`src/rtl/line_draw_pkg.sv`:
```
// Shared types and defaults for the streaming Bresenham line drawer.
// Latency: n/a (declarations only).
// Backpressure: n/a.
package line_draw_pkg;

  localparam int DEF_COORD_W = 11;
  // The accumulator swings between -major and +major, so one bit for the
  // sign and one of headroom above the coordinate width are enough.
  localparam int DEF_ERR_W   = DEF_COORD_W + 2;

  typedef enum logic [1:0] {
    IDLE   = 2'd0,
    SETUP  = 2'd1,
    DRAW   = 2'd2,
    FINISH = 2'd3
  } state_t;

  typedef logic signed [DEF_ERR_W-1:0] err_t;

endpackage

```
`src/rtl/line_drawer_setup.sv`:
```
// Derives Bresenham parameters (deltas, step directions, major axis, seed error) from two endpoints.
// Latency: purely combinational.
// Backpressure: none; outputs follow the inputs.
// Ports: i_x0/i_y0/i_x1/i_y1 endpoints; o_sx_neg/o_sy_neg step direction is -1;
//        o_steep y is the major axis; o_major/o_minor axis lengths; o_err initial error.
module line_drawer_setup
  import line_draw_pkg::*;
#(
  parameter int COORD_W = DEF_COORD_W,
  parameter int ERR_W   = COORD_W + 2
) (
  input  logic [COORD_W-1:0]      i_x0,
  input  logic [COORD_W-1:0]      i_y0,
  input  logic [COORD_W-1:0]      i_x1,
  input  logic [COORD_W-1:0]      i_y1,
  output logic                    o_sx_neg,
  output logic                    o_sy_neg,
  output logic                    o_steep,
  output logic [COORD_W-1:0]      o_major,
  output logic [COORD_W-1:0]      o_minor,
  output logic signed [ERR_W-1:0] o_err
);

  logic [COORD_W-1:0] w_adx;
  logic [COORD_W-1:0] w_ady;

  // Unsigned absolute differences: subtract the smaller from the larger so
  // the full 0..2^COORD_W-1 range is handled without a sign bit.
  assign w_adx    = (i_x1 >= i_x0) ? (i_x1 - i_x0) : (i_x0 - i_x1);
  assign w_ady    = (i_y1 >= i_y0) ? (i_y1 - i_y0) : (i_y0 - i_y1);
  assign o_sx_neg = (i_x1 < i_x0);
  assign o_sy_neg = (i_y1 < i_y0);

  // Strict compare: a 45-degree line stays x-major.
  assign o_steep  = (w_ady > w_adx);
  assign o_major  = o_steep ? w_ady : w_adx;
  assign o_minor  = o_steep ? w_adx : w_ady;

  // major>>1 is non-negative, so zero-extension equals sign-extension here.
  assign o_err    = $signed({{(ERR_W-COORD_W){1'b0}}, (o_major >> 1)});

endmodule

```
`src/rtl/line_drawer_stream.sv`:
```
// Walks Bresenham pixels from (x0,y0) to (x1,y1) in any octant and streams them out with a last flag.
// Latency: start sampled at edge t -> busy after t, first pixel valid after t+1; one pixel per cycle at full rate.
// Backpressure: px_ready low freezes px_x/px_y/px_last and the walk; done pulses the cycle after the last handshake.
// Ports: clk/reset (async, active-high); start/abort control; x0..y1 endpoints captured on start;
//        busy status; px_valid/px_ready/px_x/px_y/px_last pixel stream; done completion pulse.
module line_drawer_stream
  import line_draw_pkg::*;
#(
  parameter int COORD_W = DEF_COORD_W,
  parameter int ERR_W   = COORD_W + 2   // must be >= COORD_W+2
) (
  input  logic               clk,
  input  logic               reset,
  input  logic               start,
  input  logic               abort,
  input  logic [COORD_W-1:0] x0,
  input  logic [COORD_W-1:0] y0,
  input  logic [COORD_W-1:0] x1,
  input  logic [COORD_W-1:0] y1,
  output logic               busy,
  output logic               px_valid,
  input  logic               px_ready,
  output logic [COORD_W-1:0] px_x,
  output logic [COORD_W-1:0] px_y,
  output logic               px_last,
  output logic               done
);

  localparam logic [COORD_W-1:0] ONE = {{(COORD_W-1){1'b0}}, 1'b1};

  state_t                    r_state;
  logic [COORD_W-1:0]        r_x0, r_y0, r_x1, r_y1;
  logic                      r_sx_neg, r_sy_neg, r_steep;
  logic [COORD_W-1:0]        r_major, r_minor;
  logic signed [ERR_W-1:0]   r_err;
  logic [COORD_W-1:0]        r_n;
  logic [COORD_W-1:0]        r_px_x, r_px_y;
  logic                      r_valid, r_last, r_busy, r_done;

  logic                      w_set_sx_neg, w_set_sy_neg, w_set_steep;
  logic [COORD_W-1:0]        w_set_major, w_set_minor;
  logic signed [ERR_W-1:0]   w_set_err;

  logic                      w_hs;
  logic signed [ERR_W-1:0]   w_major_s, w_minor_s, w_err_dec;
  logic                      w_err_neg;
  logic [COORD_W-1:0]        w_x_next, w_y_next;

  line_drawer_setup #(
    .COORD_W (COORD_W),
    .ERR_W   (ERR_W)
  ) u_setup (
    .i_x0     (r_x0),
    .i_y0     (r_y0),
    .i_x1     (r_x1),
    .i_y1     (r_y1),
    .o_sx_neg (w_set_sx_neg),
    .o_sy_neg (w_set_sy_neg),
    .o_steep  (w_set_steep),
    .o_major  (w_set_major),
    .o_minor  (w_set_minor),
    .o_err    (w_set_err)
  );

  assign w_hs      = r_valid & px_ready;
  assign w_major_s = $signed({{(ERR_W-COORD_W){1'b0}}, r_major});
  assign w_minor_s = $signed({{(ERR_W-COORD_W){1'b0}}, r_minor});
  assign w_err_dec = r_err - w_minor_s;
  assign w_err_neg = w_err_dec[ERR_W-1];
  assign w_x_next  = r_sx_neg ? (r_px_x - ONE) : (r_px_x + ONE);
  assign w_y_next  = r_sy_neg ? (r_px_y - ONE) : (r_px_y + ONE);

  always_ff @(posedge clk or posedge reset) begin
    if (reset) begin
      r_state  <= IDLE;
      r_x0     <= '0;
      r_y0     <= '0;
      r_x1     <= '0;
      r_y1     <= '0;
      r_sx_neg <= 1'b0;
      r_sy_neg <= 1'b0;
      r_steep  <= 1'b0;
      r_major  <= '0;
      r_minor  <= '0;
      r_err    <= '0;
      r_n      <= '0;
      r_px_x   <= '0;
      r_px_y   <= '0;
      r_valid  <= 1'b0;
      r_last   <= 1'b0;
      r_busy   <= 1'b0;
      r_done   <= 1'b0;
    end else begin
      r_done <= 1'b0;
      case (r_state)
        IDLE: begin
          // abort wins over a coincident start; otherwise latch the request.
          if (start && !abort) begin
            r_x0    <= x0;
            r_y0    <= y0;
            r_x1    <= x1;
            r_y1    <= y1;
            r_busy  <= 1'b1;
            r_state <= SETUP;
          end
        end

        SETUP: begin
          if (abort) begin
            r_busy  <= 1'b0;
            r_state <= IDLE;
          end else begin
            r_sx_neg <= w_set_sx_neg;
            r_sy_neg <= w_set_sy_neg;
            r_steep  <= w_set_steep;
            r_major  <= w_set_major;
            r_minor  <= w_set_minor;
            r_err    <= w_set_err;
            r_n      <= w_set_major;
            r_px_x   <= r_x0;
            r_px_y   <= r_y0;
            r_valid  <= 1'b1;
            r_last   <= (w_set_major == '0);
            r_state  <= DRAW;
          end
        end

        DRAW: begin
          if (abort) begin
            r_valid <= 1'b0;
            r_last  <= 1'b0;
            r_busy  <= 1'b0;
            r_state <= IDLE;
          end else if (w_hs) begin
            if (r_n == '0) begin
              r_valid <= 1'b0;
              r_last  <= 1'b0;
              r_done  <= 1'b1;
              r_state <= FINISH;
            end else begin
              // Major axis always steps; minor axis steps when the error goes negative.
              if (r_steep) begin
                r_px_y <= w_y_next;
                if (w_err_neg) r_px_x <= w_x_next;
              end else begin
                r_px_x <= w_x_next;
                if (w_err_neg) r_px_y <= w_y_next;
              end
              r_err  <= w_err_neg ? (w_err_dec + w_major_s) : w_err_dec;
              r_n    <= r_n - ONE;
              r_last <= (r_n == ONE);
            end
          end
        end

        FINISH: begin
          r_busy  <= 1'b0;
          r_state <= IDLE;
        end

        default: begin
          r_valid <= 1'b0;
          r_last  <= 1'b0;
          r_busy  <= 1'b0;
          r_state <= IDLE;
        end
      endcase
    end
  end

  assign busy     = r_busy;
  assign px_valid = r_valid;
  assign px_x     = r_px_x;
  assign px_y     = r_px_y;
  assign px_last  = r_last;
  assign done     = r_done;

endmodule

```
`config.mk`:
```
export PLATFORM = ihp-sg13g2
export DESIGN_NAME = line_drawer_stream
export DESIGN_NICKNAME = d
export VERILOG_FILES = /design/src/rtl/line_draw_pkg.sv /design/src/rtl/line_drawer_setup.sv /design/src/rtl/line_drawer_stream.sv
export SDC_FILE = /design/constraint.sdc
export NUM_CORES = 1
export LEC_CHECK = 0
export ABC_AREA = 1
export BUFFER_PORTS_ARGS = -buffer_cell sg13g2_buf_2
export CAP_MARGIN = 20
export CELL_PAD_IN_SITES_DETAIL_PLACEMENT = 1
export CELL_PAD_IN_SITES_GLOBAL_PLACEMENT = 1
export CORE_MARGIN = 20
export CORE_UTILIZATION = 48
export DETAILED_ROUTE_END_ITERATION = 8
export HOLD_SLACK_MARGIN = 0.03
export PLACE_DENSITY_LB_ADDON = 0.1
export SLEW_MARGIN = 20
export SYNTH_ARGS = -nofsm -noshare
export SYNTH_HDL_FRONTEND = slang
export SYNTH_HIERARCHICAL = 1
export SYNTH_SLANG_ARGS = --single-unit
```
`constraint.sdc`:
```
create_clock -name clk -period 4.6 [get_ports clk]
set_input_delay 1.38 -clock clk [delete_from_list [all_inputs] [get_ports clk]]
set_output_delay 1.38 -clock clk [all_outputs]
set_load 0.01 [all_outputs]
```
==> metrics.txt, run 1 <==
outcome=finished, violations left; Metal3 wirelength from detailed routing=15,740 um; Pre-Repair DR Iteration Count=6; overall die height=approximately 230 um; final wirelength=just under 40,000 um; number of clock buffers inserted by TritonCTS=between 40 and 50; global-route wire length before repair=a little over 60,000 um; Core ar.=33,970 um^2; post-route insts no fill=around 1.5k; Clock Tree Root=buf_8; Area growth syn-to-layout=12.64%; worst slew margin relative to its limit=87.43%; Fin. Hold Viols=0; max-fanout violation count=1; # setup viols final=0; RSZ-0062 raised after global routing=no; worst path bufs/invs=3; starting utilization of the core area=49.86%; initial antenna violation count=0; Inst Count DP=around 1.4k; violated checks=max-fanout violations; number of synthesized register bits=between 100 and 150; synthesized instance count=approximately 1.3k; number of maximum-capacitance violations=0; iteration-0 DRC count of the detailed router=roughly 390; ant diodes=0; horizontal extent of the die=between 200 and 250 um; share of post-route cells with drive strength above 1=18.68%; area of the mapped netlist=~17,000 um^2; overall routing resource usage=about a tenth; clock transition at the registers of the reported paths=0.02 ns; placed wire-length estimate=~31,000 um; number of global-route vias before repair=9,154; number of max-slew violations in the final report=0; Worst Setup End Kind=flop; summed negative setup slack over all endpoints=0 ns; Reg with most FFs=r_err; Routed Antenna Nets=0; uppermost layer routed=Metal4; placer's final routability congestion estimate=between 0.5 and 0.6; number of setup buffers added after CTS=0; per-cell routed wire length=~26 um; number of nets in the layout=roughly 1.5k; detailed-route DRC error count=0; HP Class=reg2reg; Worst-Margin Slew=between 0.3 and 0.4 ns; nature of the critical path startpoint=flop; post-cts hold buffer count=0; CP arrival=~3.9 ns; cell with the largest stage delay on the worst path=dfrbpq_1; XOR/XNOR share of the synthesized area=5.486%; max reg flops=13; Total Die Area=51,900 um^2; Metal4 wire length=roughly 960 um; category of the most critical setup path=reg2reg; CP dominant cell by count=nand2_2; distinct cell type count after synthesis=34; total number of placement rows=48; post-route clock period utilization=between 70% and 80%; total number of vias=8,747; Sinks on Clock Net=around 120; # port buffers=between 70 and 80; Max Fclk=between 200 and 300 MHz; number of cells upsized or downsized after cts=0; htree depth=5; TritonCTS clock tree=done; top flip-flop cell by instance count after synthesis=dfrbpq_1; post-route minimum period=3.614 ns; highest net fanout along the worst path=8; source-to-sink clock delay at the later pin of the worst-skew pair=approximately 0.37 ns; main combinational cell family by area after synthesis=simple AND/OR/NAND/NOR gates; required time worst endpoint=between 4 and 5 ns; proportion of synthesized chip area in sequential cells=35.01%; multiplexer fraction of the synthesized cell area=under 10%; total congestion overflow=0; post-synthesis compound-gate area fraction=roughly 14%; pin count of the biggest net entering global routing=17; warnings from Yosys=4; num ports=between 70 and 80; clock skew=about 0.0079 ns; total number of tap cells=0; Max Buffers Root-to-Sink=3; largest incremental delay on the critical path=between 0.2 and 0.25 ns; cell class contributing the biggest share of worst-path delay=simple AND/OR/NAND/NOR gates; wire length on Metal2=approximately 22,000 um; vias per cell=5.963; simple-gate share of the synthesized area=30.31%; synthesized area per cell=between 10 and 15 um^2
[cell families after synthesis]
logic type | Yosys count
and+or+nand+nor | 598
other | 1
AOI/OAI and AO/OA | 247
muxes | 52
xor gates and xnor gates | 64
DFF | 121
buffers and inverters | 233
[cell usage in the layout, fill, tap and decap left out, types with 17 or more instances in the layout]
cell type | synthesis | final
nand2_1 | 180 | 180
inv_1 | 162 | 169
nor2_1 | 134 | 134
dfrbpq_1 | 121 | 121
o21ai_1 | 117 | 117
nand2_2 | 98 | 98
a21oi_1 | 93 | 93
nand3_1 | 78 | 78
buf_1 | 36 | 75
buf_2 | 6 | 74
mux2_1 | 52 | 52
xnor2_1 | 47 | 47
buf_8 | 9 | 33
nand2b_1 | 29 | 29
nor2_2 | 28 | 28
xor2_1 | 17 | 17
[worst register-to-register path: cells and delay by family, from the launching register on]
kind,cells,stage delay (ns)
flip-flops,1,0.24
buffers and inverters,3,0.55
AO/OA/AOI/OAI,3,0.31
multiplexers,1,0.12
XOR/XNOR,1,0.19
AND/OR/NAND/NOR,27,2.09
[per-layer routing]
metal	global-route usage [%]	up-vias
Metal5	0	-
Metal2	26.35	4018
Metal3	14.59	130
Metal1	-	4599
Metal4	0.2040	0
[path summary, 6_finish.rpt]
path,startpoint,to,slack (ns),cells past startpoint
max,r_y0[2],px_last,0.99,35
min,busy,busy,0.29,2
max reg2reg,r_y0[2],px_last,0.99,35
min reg2reg,busy,busy,0.29,2
max in group asynchronous,reset,r_major[10],2.21,6
min in group asynchronous,reset,r_x0[4],1.45,3
[per-stage QoR]
stage | worst slack (ns) | utilization, % | instance area, um^2 | hold WS (ns)
final | 0.9859 | 56.16 | 19070 | 0.2935
after global routing | 0.6256 | 56.16 | 19070 | 0.3133
after CTS | 1.064 | 56.16 | 19070 | 0.2961
after detailed placement | 1.080 | 51.62 | 17530 | 0.2888
after global placement | 1.265 | 51.62 | 17530 | 0.2824
after floorplan | 0.9400 | - | 16950 | 0.2804
[Yosys cell counts, drive strengths merged, types with 10 or more instances]
cell | instances | area share (%)
nand2 | 278 | 14
nor2b | 17 | 0.93
a22oi | 15 | 0.96
o21ai | 117 | 6.3
nor2 | 162 | 7.5
inv | 177 | 5.9
nor3 | 10 | 0.54
nand3 | 78 | 4.2
nand2b | 32 | 1.8
xor2 | 17 | 1.5
xnor2 | 47 | 4.0
mux2 | 52 | 5.6
a21o | 13 | 0.98
a21oi | 99 | 5.5
dfrbpq | 121 | 35
buf | 56 | 3.7
[area by class of cell]
| cell class | count | area (um^2) |
|---|---|---|
| Fill cell | 2489 | 14890 |
| Clock buffer | 49 | 1504 |
| Tie cell | 3 | 21.77 |
| Inverter | 177 | 997.9 |
| Sequential cell | 121 | 5928 |
| Multi-Input combinational cell | 961 | 9370 |
| Timing Repair Buffer | 149 | 1216 |
| Clock inverter | 7 | 38.10 |
Power of run 1 is not shown: default switching activity piles up to over one toggle a cycle in this logic, so the estimate is an artifact.
==> inputs of run 2 (changes only) <==
--- a/config.mk
+++ b/config.mk
@@ -5,13 +5,13 @@
 export SDC_FILE = /design/constraint.sdc
 export NUM_CORES = 1
 export LEC_CHECK = 0
-export ABC_AREA = 1
+export ABC_AREA = 0
 export BUFFER_PORTS_ARGS = -buffer_cell sg13g2_buf_2
 export CAP_MARGIN = 20
 export CELL_PAD_IN_SITES_DETAIL_PLACEMENT = 1
 export CELL_PAD_IN_SITES_GLOBAL_PLACEMENT = 1
 export CORE_MARGIN = 20
-export CORE_UTILIZATION = 48
+export CORE_UTILIZATION = 49
 export DETAILED_ROUTE_END_ITERATION = 8
 export HOLD_SLACK_MARGIN = 0.03
 export PLACE_DENSITY_LB_ADDON = 0.1
==> constraint.sdc (replaced) <==
create_clock -name clk -period 3.6 [get_ports clk]
set_input_delay 1.08 -clock clk [delete_from_list [all_inputs] [get_ports clk]]
set_output_delay 1.08 -clock clk [all_outputs]
set_load 0.01 [all_outputs]
==> run 2 against run 1 <==
Highest routed layer is now Metal5. Setup slack worse by 0.88 ns. Synthesized area rose by 11%. Critical path depth decreased by 15. Via count grew 24%. Die area increased by 7.3%. Non-clock buffer count increased by 93. Hold slack gained 0.0039 ns. Register-to-register slack lost 0.88 ns. First-iteration DRC count rose by 85%. The flow still finishes with violations (max-fanout violations).
==> metrics.txt, run 2 <==
outcome=finished, violations left; violated checks=max-fanout violations; top flip-flop cell by instance count after synthesis=dfrbpq_1; most common cell in the synthesized netlist=o21ai_1; iteration-0 DRC count of the detailed router=~730; htree depth=5; vias per cell=between 6 and 7; total congestion overflow=0; synthesized area per cell=approximately 13 um^2; # setup viols final=0; placed wire-length estimate=between 30,000 and 40,000 um; num ports=75; share of post-route cells with drive strength above 1=roughly 10%; ant diodes=0; Worst Setup End Kind=flop; Routed Antenna Nets=0; post-route clock period utilization=between 90% and 100%; horizontal extent of the die=between 200 and 250 um; worst slew margin relative to its limit=about three quarters; # port buffers=74; highest net fanout along the worst path=8; placer's final routability congestion estimate=0.5097; post-route minimum period=approximately 3.5 ns; number of fill cells=between 2k and 3k; Area growth syn-to-layout=13.26%; Fin. Hold Viols=0; Max Buffers Root-to-Sink=3; max reg flops=13; most common cell after layout, fill and taps aside=o21ai_1; distinct cell type count after synthesis=37; overall routing resource usage=11.19%; clock skew=between 0.01 and 0.015 ns; Post-Layout Inst Area=21,330 um^2; Max Fclk=approximately 290 MHz; clock transition at the registers of the reported paths=approximately 0.030 ns; Clock Tree Root=buf_8; number of nets in the layout=~1.6k; nature of the critical path startpoint=flop; CP arrival=approximately 3.8 ns; top cells by area in the synthesized netlist=dfrbpq_1 31%, o21ai_1 8.4%, mux2_1 7.2%; total number of tap cells=0; area of the mapped netlist=~19,000 um^2; starting utilization of the core area=roughly half; number of global-route vias before repair=between 10k and 15k; global-route wire length before repair=73,780 um; total number of placement rows=slightly above 50; Core ar.=around 38,000 um^2; Placed Instance Area=a little under 20,000 um^2; overall die height=~240 um; number of max-slew violations in the final report=0; total number of vias=roughly 11k; max-fanout violation count=1; final wirelength=between 40,000 and 50,000 um; number of synthesized register bits=approximately 120; HP Class=reg2reg; Worst-Margin Slew=0.6345 ns; pin count of the biggest net entering global routing=17; Sinks on Clock Net=121; most used cells in the layout excluding fill and tap cells=175 x o21ai_1, 153 x buf_1, 138 x nand2_1, 120 x dfrbpq_1, 96 x a21oi_1; initial antenna violation count=0; Reg with most FFs=r_err; proportion of synthesized chip area in sequential cells=31.48%; warnings from Yosys=4; number of clock buffers inserted by TritonCTS=49; source-to-sink clock delay at the later pin of the worst-skew pair=around 0.37 ns; most frequent cells after synthesis=175 x o21ai_1, 140 x nand2_1, 121 x dfrbpq_1; detailed-route DRC error count=0; Pre-Repair DR Iteration Count=4; number of maximum-capacitance violations=0; synthesized instance count=roughly 1.4k; per-cell routed wire length=a little under 30 um; top-area cell type share of the netlist area=between 30% and 40%; Total Die Area=roughly 56,000 um^2; category of the most critical setup path=reg2reg; cell type with the largest total area after synthesis=dfrbpq_1; TritonCTS clock tree=done; required time worst endpoint=3.85 ns
## run 2: logic make-up after synthesis
| logic type | share of synthesized area [%] |
|---|---|
| buffers and inverters | 7.478 |
| DFF | 31.48 |
| muxes | 7.227 |
| xor gates and xnor gates | 5.705 |
| other | 0.03855 |
| and+or+nand+nor | 27.24 |
| AOI/OAI and AO/OA | 20.83 |
## run 2: repair_timing
action / CTS / global route
endpoints found under the hold margin: 0 / 0
gates resized for setup: 0 / 14
endpoints found under the setup margin: 0 / 37
setup buffers: 0 / 26
hold buffers: 0 / 0
## run 2: worst paths after layout
path | from | to | slack [ns] | cells after the start
max | r_x1[7] | px_last | 0.10 | 20
min | r_n[8] | r_n[8] | 0.30 | 2
max reg2reg | r_x1[7] | px_last | 0.10 | 20
min reg2reg | r_n[8] | r_n[8] | 0.30 | 2
max in group asynchronous | reset | r_err[9] | 1.76 | 5
min in group asynchronous | reset | r_y1[2] | 1.14 | 3
## run 2: worst max-delay path, cell delays in order, from the launching register on
cell	delay [ns]
dfrbpq_1	0.26
xor2_1	0.19
nor3_2	0.20
and3_1	0.20
nor2_1	0.06
a221oi_1	0.09
buf_2	0.13
mux2_1	0.20
a221oi_1	0.22
xor2_1	0.22
o21ai_1	0.17
nand3_1	0.20
a21oi_1	0.15
o21ai_1	0.17
buf_1	0.12
a22oi_1	0.09
nand4_1	0.17
nor4_1	0.19
nand4_1	0.15
o21ai_1	0.07
mux2_1	0.13
## run 2: layer usage
metal / vias up / wire length [um] / GRT usage, %
Metal3: 306 / 19850 / 17.05
Metal5: - / 24 / 0
Metal4: 6 / 1690 / 0.09457
Metal2: 5104 / 26030 / 28.88
Metal1: 5444 / - / -
## run 2: area by class of cell
class                      instances  area (um^2)  area share, %
clock buffer                      49         1504          7.053
multi-input combinational       1108        11530          54.04
clock inverter                     7        38.10         0.1787
timing repair buffer             242         1923          9.018
sequential                       121         5929          27.80
tie                                3        21.77         0.1021
inverter                          69        384.7          1.804
## run 2: per-stage QoR
| stage | TNS, ns | setup slack (ns) | hold slack, ns | cells | utilization (%) |
|---|---|---|---|---|---|
| floorplan | 0 | 0.2400 | 0.2707 | 1422 | - |
| global route | -0.1471 | -0.09513 | 0.3229 | 1599 | 56.49 |
| CTS | 0 | 0.06481 | 0.3011 | 1573 | 55.82 |
| finish | 0 | 0.1023 | 0.2974 | 1599 | 56.49 |
| detailed placement | 0 | 0.1058 | 0.2945 | 1517 | 51.74 |
| global placement | 0 | 0.1304 | 0.2914 | 1517 | 51.74 |
Power of run 2 is left out for the same reason.
==> inputs of run 3 (changes only) <==
--- a/config.mk
+++ b/config.mk
@@ -10,8 +10,9 @@
 export CAP_MARGIN = 20
 export CELL_PAD_IN_SITES_DETAIL_PLACEMENT = 1
 export CELL_PAD_IN_SITES_GLOBAL_PLACEMENT = 1
+export CORE_ASPECT_RATIO = 1.4
 export CORE_MARGIN = 20
-export CORE_UTILIZATION = 49
+export CORE_UTILIZATION = 40
 export DETAILED_ROUTE_END_ITERATION = 8
 export HOLD_SLACK_MARGIN = 0.03
 export PLACE_DENSITY_LB_ADDON = 0.1
==> run 3 against run 2 <==
The flow still finishes with violations (max-fanout violations). Via count is 0.54% lower. Non-clock buffer count is 6 higher. Setup slack better by 0.16 ns. Sequential cell count stayed put.
==> metrics.txt, run 3 (synthesis gave the netlist of run 2 again) <==
htree depth=5; Core ar.=46,320 um^2; # setup viols final=0; detailed-route DRC error count=0; ant diodes=0; clock transition at the registers of the reported paths=around 0.03 ns; starting utilization of the core area=about two fifths; global-route wire length before repair=approximately 75,000 um; Total Die Area=roughly 66,000 um^2; max reg flops=13; end point of the critical path=px_last; required time worst endpoint=between 3 and 4 ns; TritonCTS clock tree=done; Clock Tree Root=buf_8; violated checks=max-fanout violations; number of global-route vias before repair=approximately 11k; number of clock buffers inserted by TritonCTS=between 40 and 50; overall routing resource usage=about a tenth; overall die height=296.7 um; initial antenna violation count=0; # port buffers=74; Pre-Repair DR Iteration Count=4; source-to-sink clock delay at the later pin of the worst-skew pair=between 0.3 and 0.4 ns; horizontal extent of the die=223.4 um; num ports=75; highest net fanout along the worst path=8; most used cells in the layout excluding fill and tap cells=175 x o21ai_1, 150 x buf_1, 139 x nand2_1, 119 x dfrbpq_1, 96 x nor2_1; final wirelength=around 50,000 um; placed wire-length estimate=about 39,000 um; number of maximum-capacitance violations=0; total number of tap cells=0; number of nets in the layout=around 1.6k; worst setup path startpoint=r_y0[2]; Area growth syn-to-layout=13.99%; share of post-route cells with drive strength above 1=10.78%; number of max-slew violations in the final report=0; placer's final routability congestion estimate=~0.53; most common cell after layout, fill and taps aside=o21ai_1; reg-to-reg slack, setup=0.26 ns; clock skew=0.01397 ns; pin count of the biggest net entering global routing=17; worst slew margin relative to its limit=approximately four fifths; category of the most critical setup path=reg2reg; vias per cell=6.730; per-cell routed wire length=around 31 um; Worst-Margin Slew=just over 0.5 ns; worst reg2reg path depth=21; Max Buffers Root-to-Sink=3; HP Class=reg2reg; Reg with most FFs=r_err; Reg2Reg Launch Point=r_y0[2]; total number of vias=10.80k; Routed Antenna Nets=0; Worst Setup End Kind=flop; end of the worst register-to-register path=px_last; Fin. Hold Viols=0; post-route minimum period=3.335 ns; worst hold slack=~0.3 ns; iteration-0 DRC count of the detailed router=814; outcome=finished, violations left; Max Fclk=roughly 300 MHz; max-fanout violation count=1; number of fill cells=3,395; Sinks on Clock Net=~120; total congestion overflow=0; post-route clock period utilization=slightly above 90%; nature of the critical path startpoint=flop; CP arrival=between 3 and 4 ns; total number of placement rows=67
==> run 3: worst min path at each step <==
stage          startpoint  endpoint  slack (ns)  depth (start not counted)
2_1_floorplan      r_n[8]    r_n[8]        0.27                          2
3_3_place_gp       r_n[8]    r_n[8]        0.29                          2
3_5_place_dp       r_n[8]    r_n[8]        0.29                          2
4_1_cts            r_n[8]    r_n[8]        0.31                          2
5_1_grt            r_n[3]    r_n[3]        0.32                          2
6_report           r_n[8]    r_n[8]        0.30                          2
==> run 3: timing repair <==
item / CTS / global route
hold buffers: 0 / 0
setup buffers: 0 / 32
resized for setup: 0 / 13
setup endpoints to repair: 0 / 24
==> run 3: area by class of cell <==
cell class / count / area [um^2] / area share [%]
multi-input cells: 1108 / 11520 / 53.66
flip-flops and latches: 121 / 5931 / 27.63
repair buffers: 248 / 2070 / 9.645
clock buffers: 49 / 1504 / 7.008
inverters: 69 / 381.0 / 1.775
clock inverters: 7 / 38.10 / 0.1775
tie cells: 3 / 21.77 / 0.1014
==> run 3: worst max-delay path, stage by stage (launching register included) <==
cell and delay [ns]:
dfrbpq_1 0.20, nor2b_1 0.22, a221oi_1 0.10, a221oi_1 0.24, a21o_1 0.19, a21o_2 0.17, buf_1 0.16, a22oi_1 0.10
nand3b_1 0.20, xnor2_1 0.11, and4_1 0.19, nand4_1 0.15, nand3_1 0.14, buf_1 0.12, buf_2 0.13, nand4_1 0.13
o21ai_1 0.06, a221oi_1 0.09, nor4_1 0.19, nand4_1 0.15, o21ai_1 0.06, mux2_1 0.11
==> run 3: per-layer routing <==
layer	vias up	track usage [%]	wire length, um
Metal5	-	0	0
Metal4	0	0.7376	2014
Metal3	251	13.07	18580
Metal2	5078	26.58	28670
Metal1	5472	-	-
==> run 3: stage by stage <==
step / instance area [um^2] / TNS (ns) / setup slack, ns / cells / utilization, %
after floorplan: 18840 / 0 / 0.2400 / 1422 / -
after CTS: 21150 / 0 / 0.08322 / 1573 / 45.66
after detailed placement: 19600 / 0 / 0.09223 / 1517 / 42.33
after global routing: 21460 / -0.03122 / -0.03122 / 1605 / 46.34
after global placement: 19600 / 0 / 0.1496 / 1517 / 42.33
final: 21460 / 0 / 0.2648 / 1605 / 46.34
Power of run 3 is left out for the same reason.
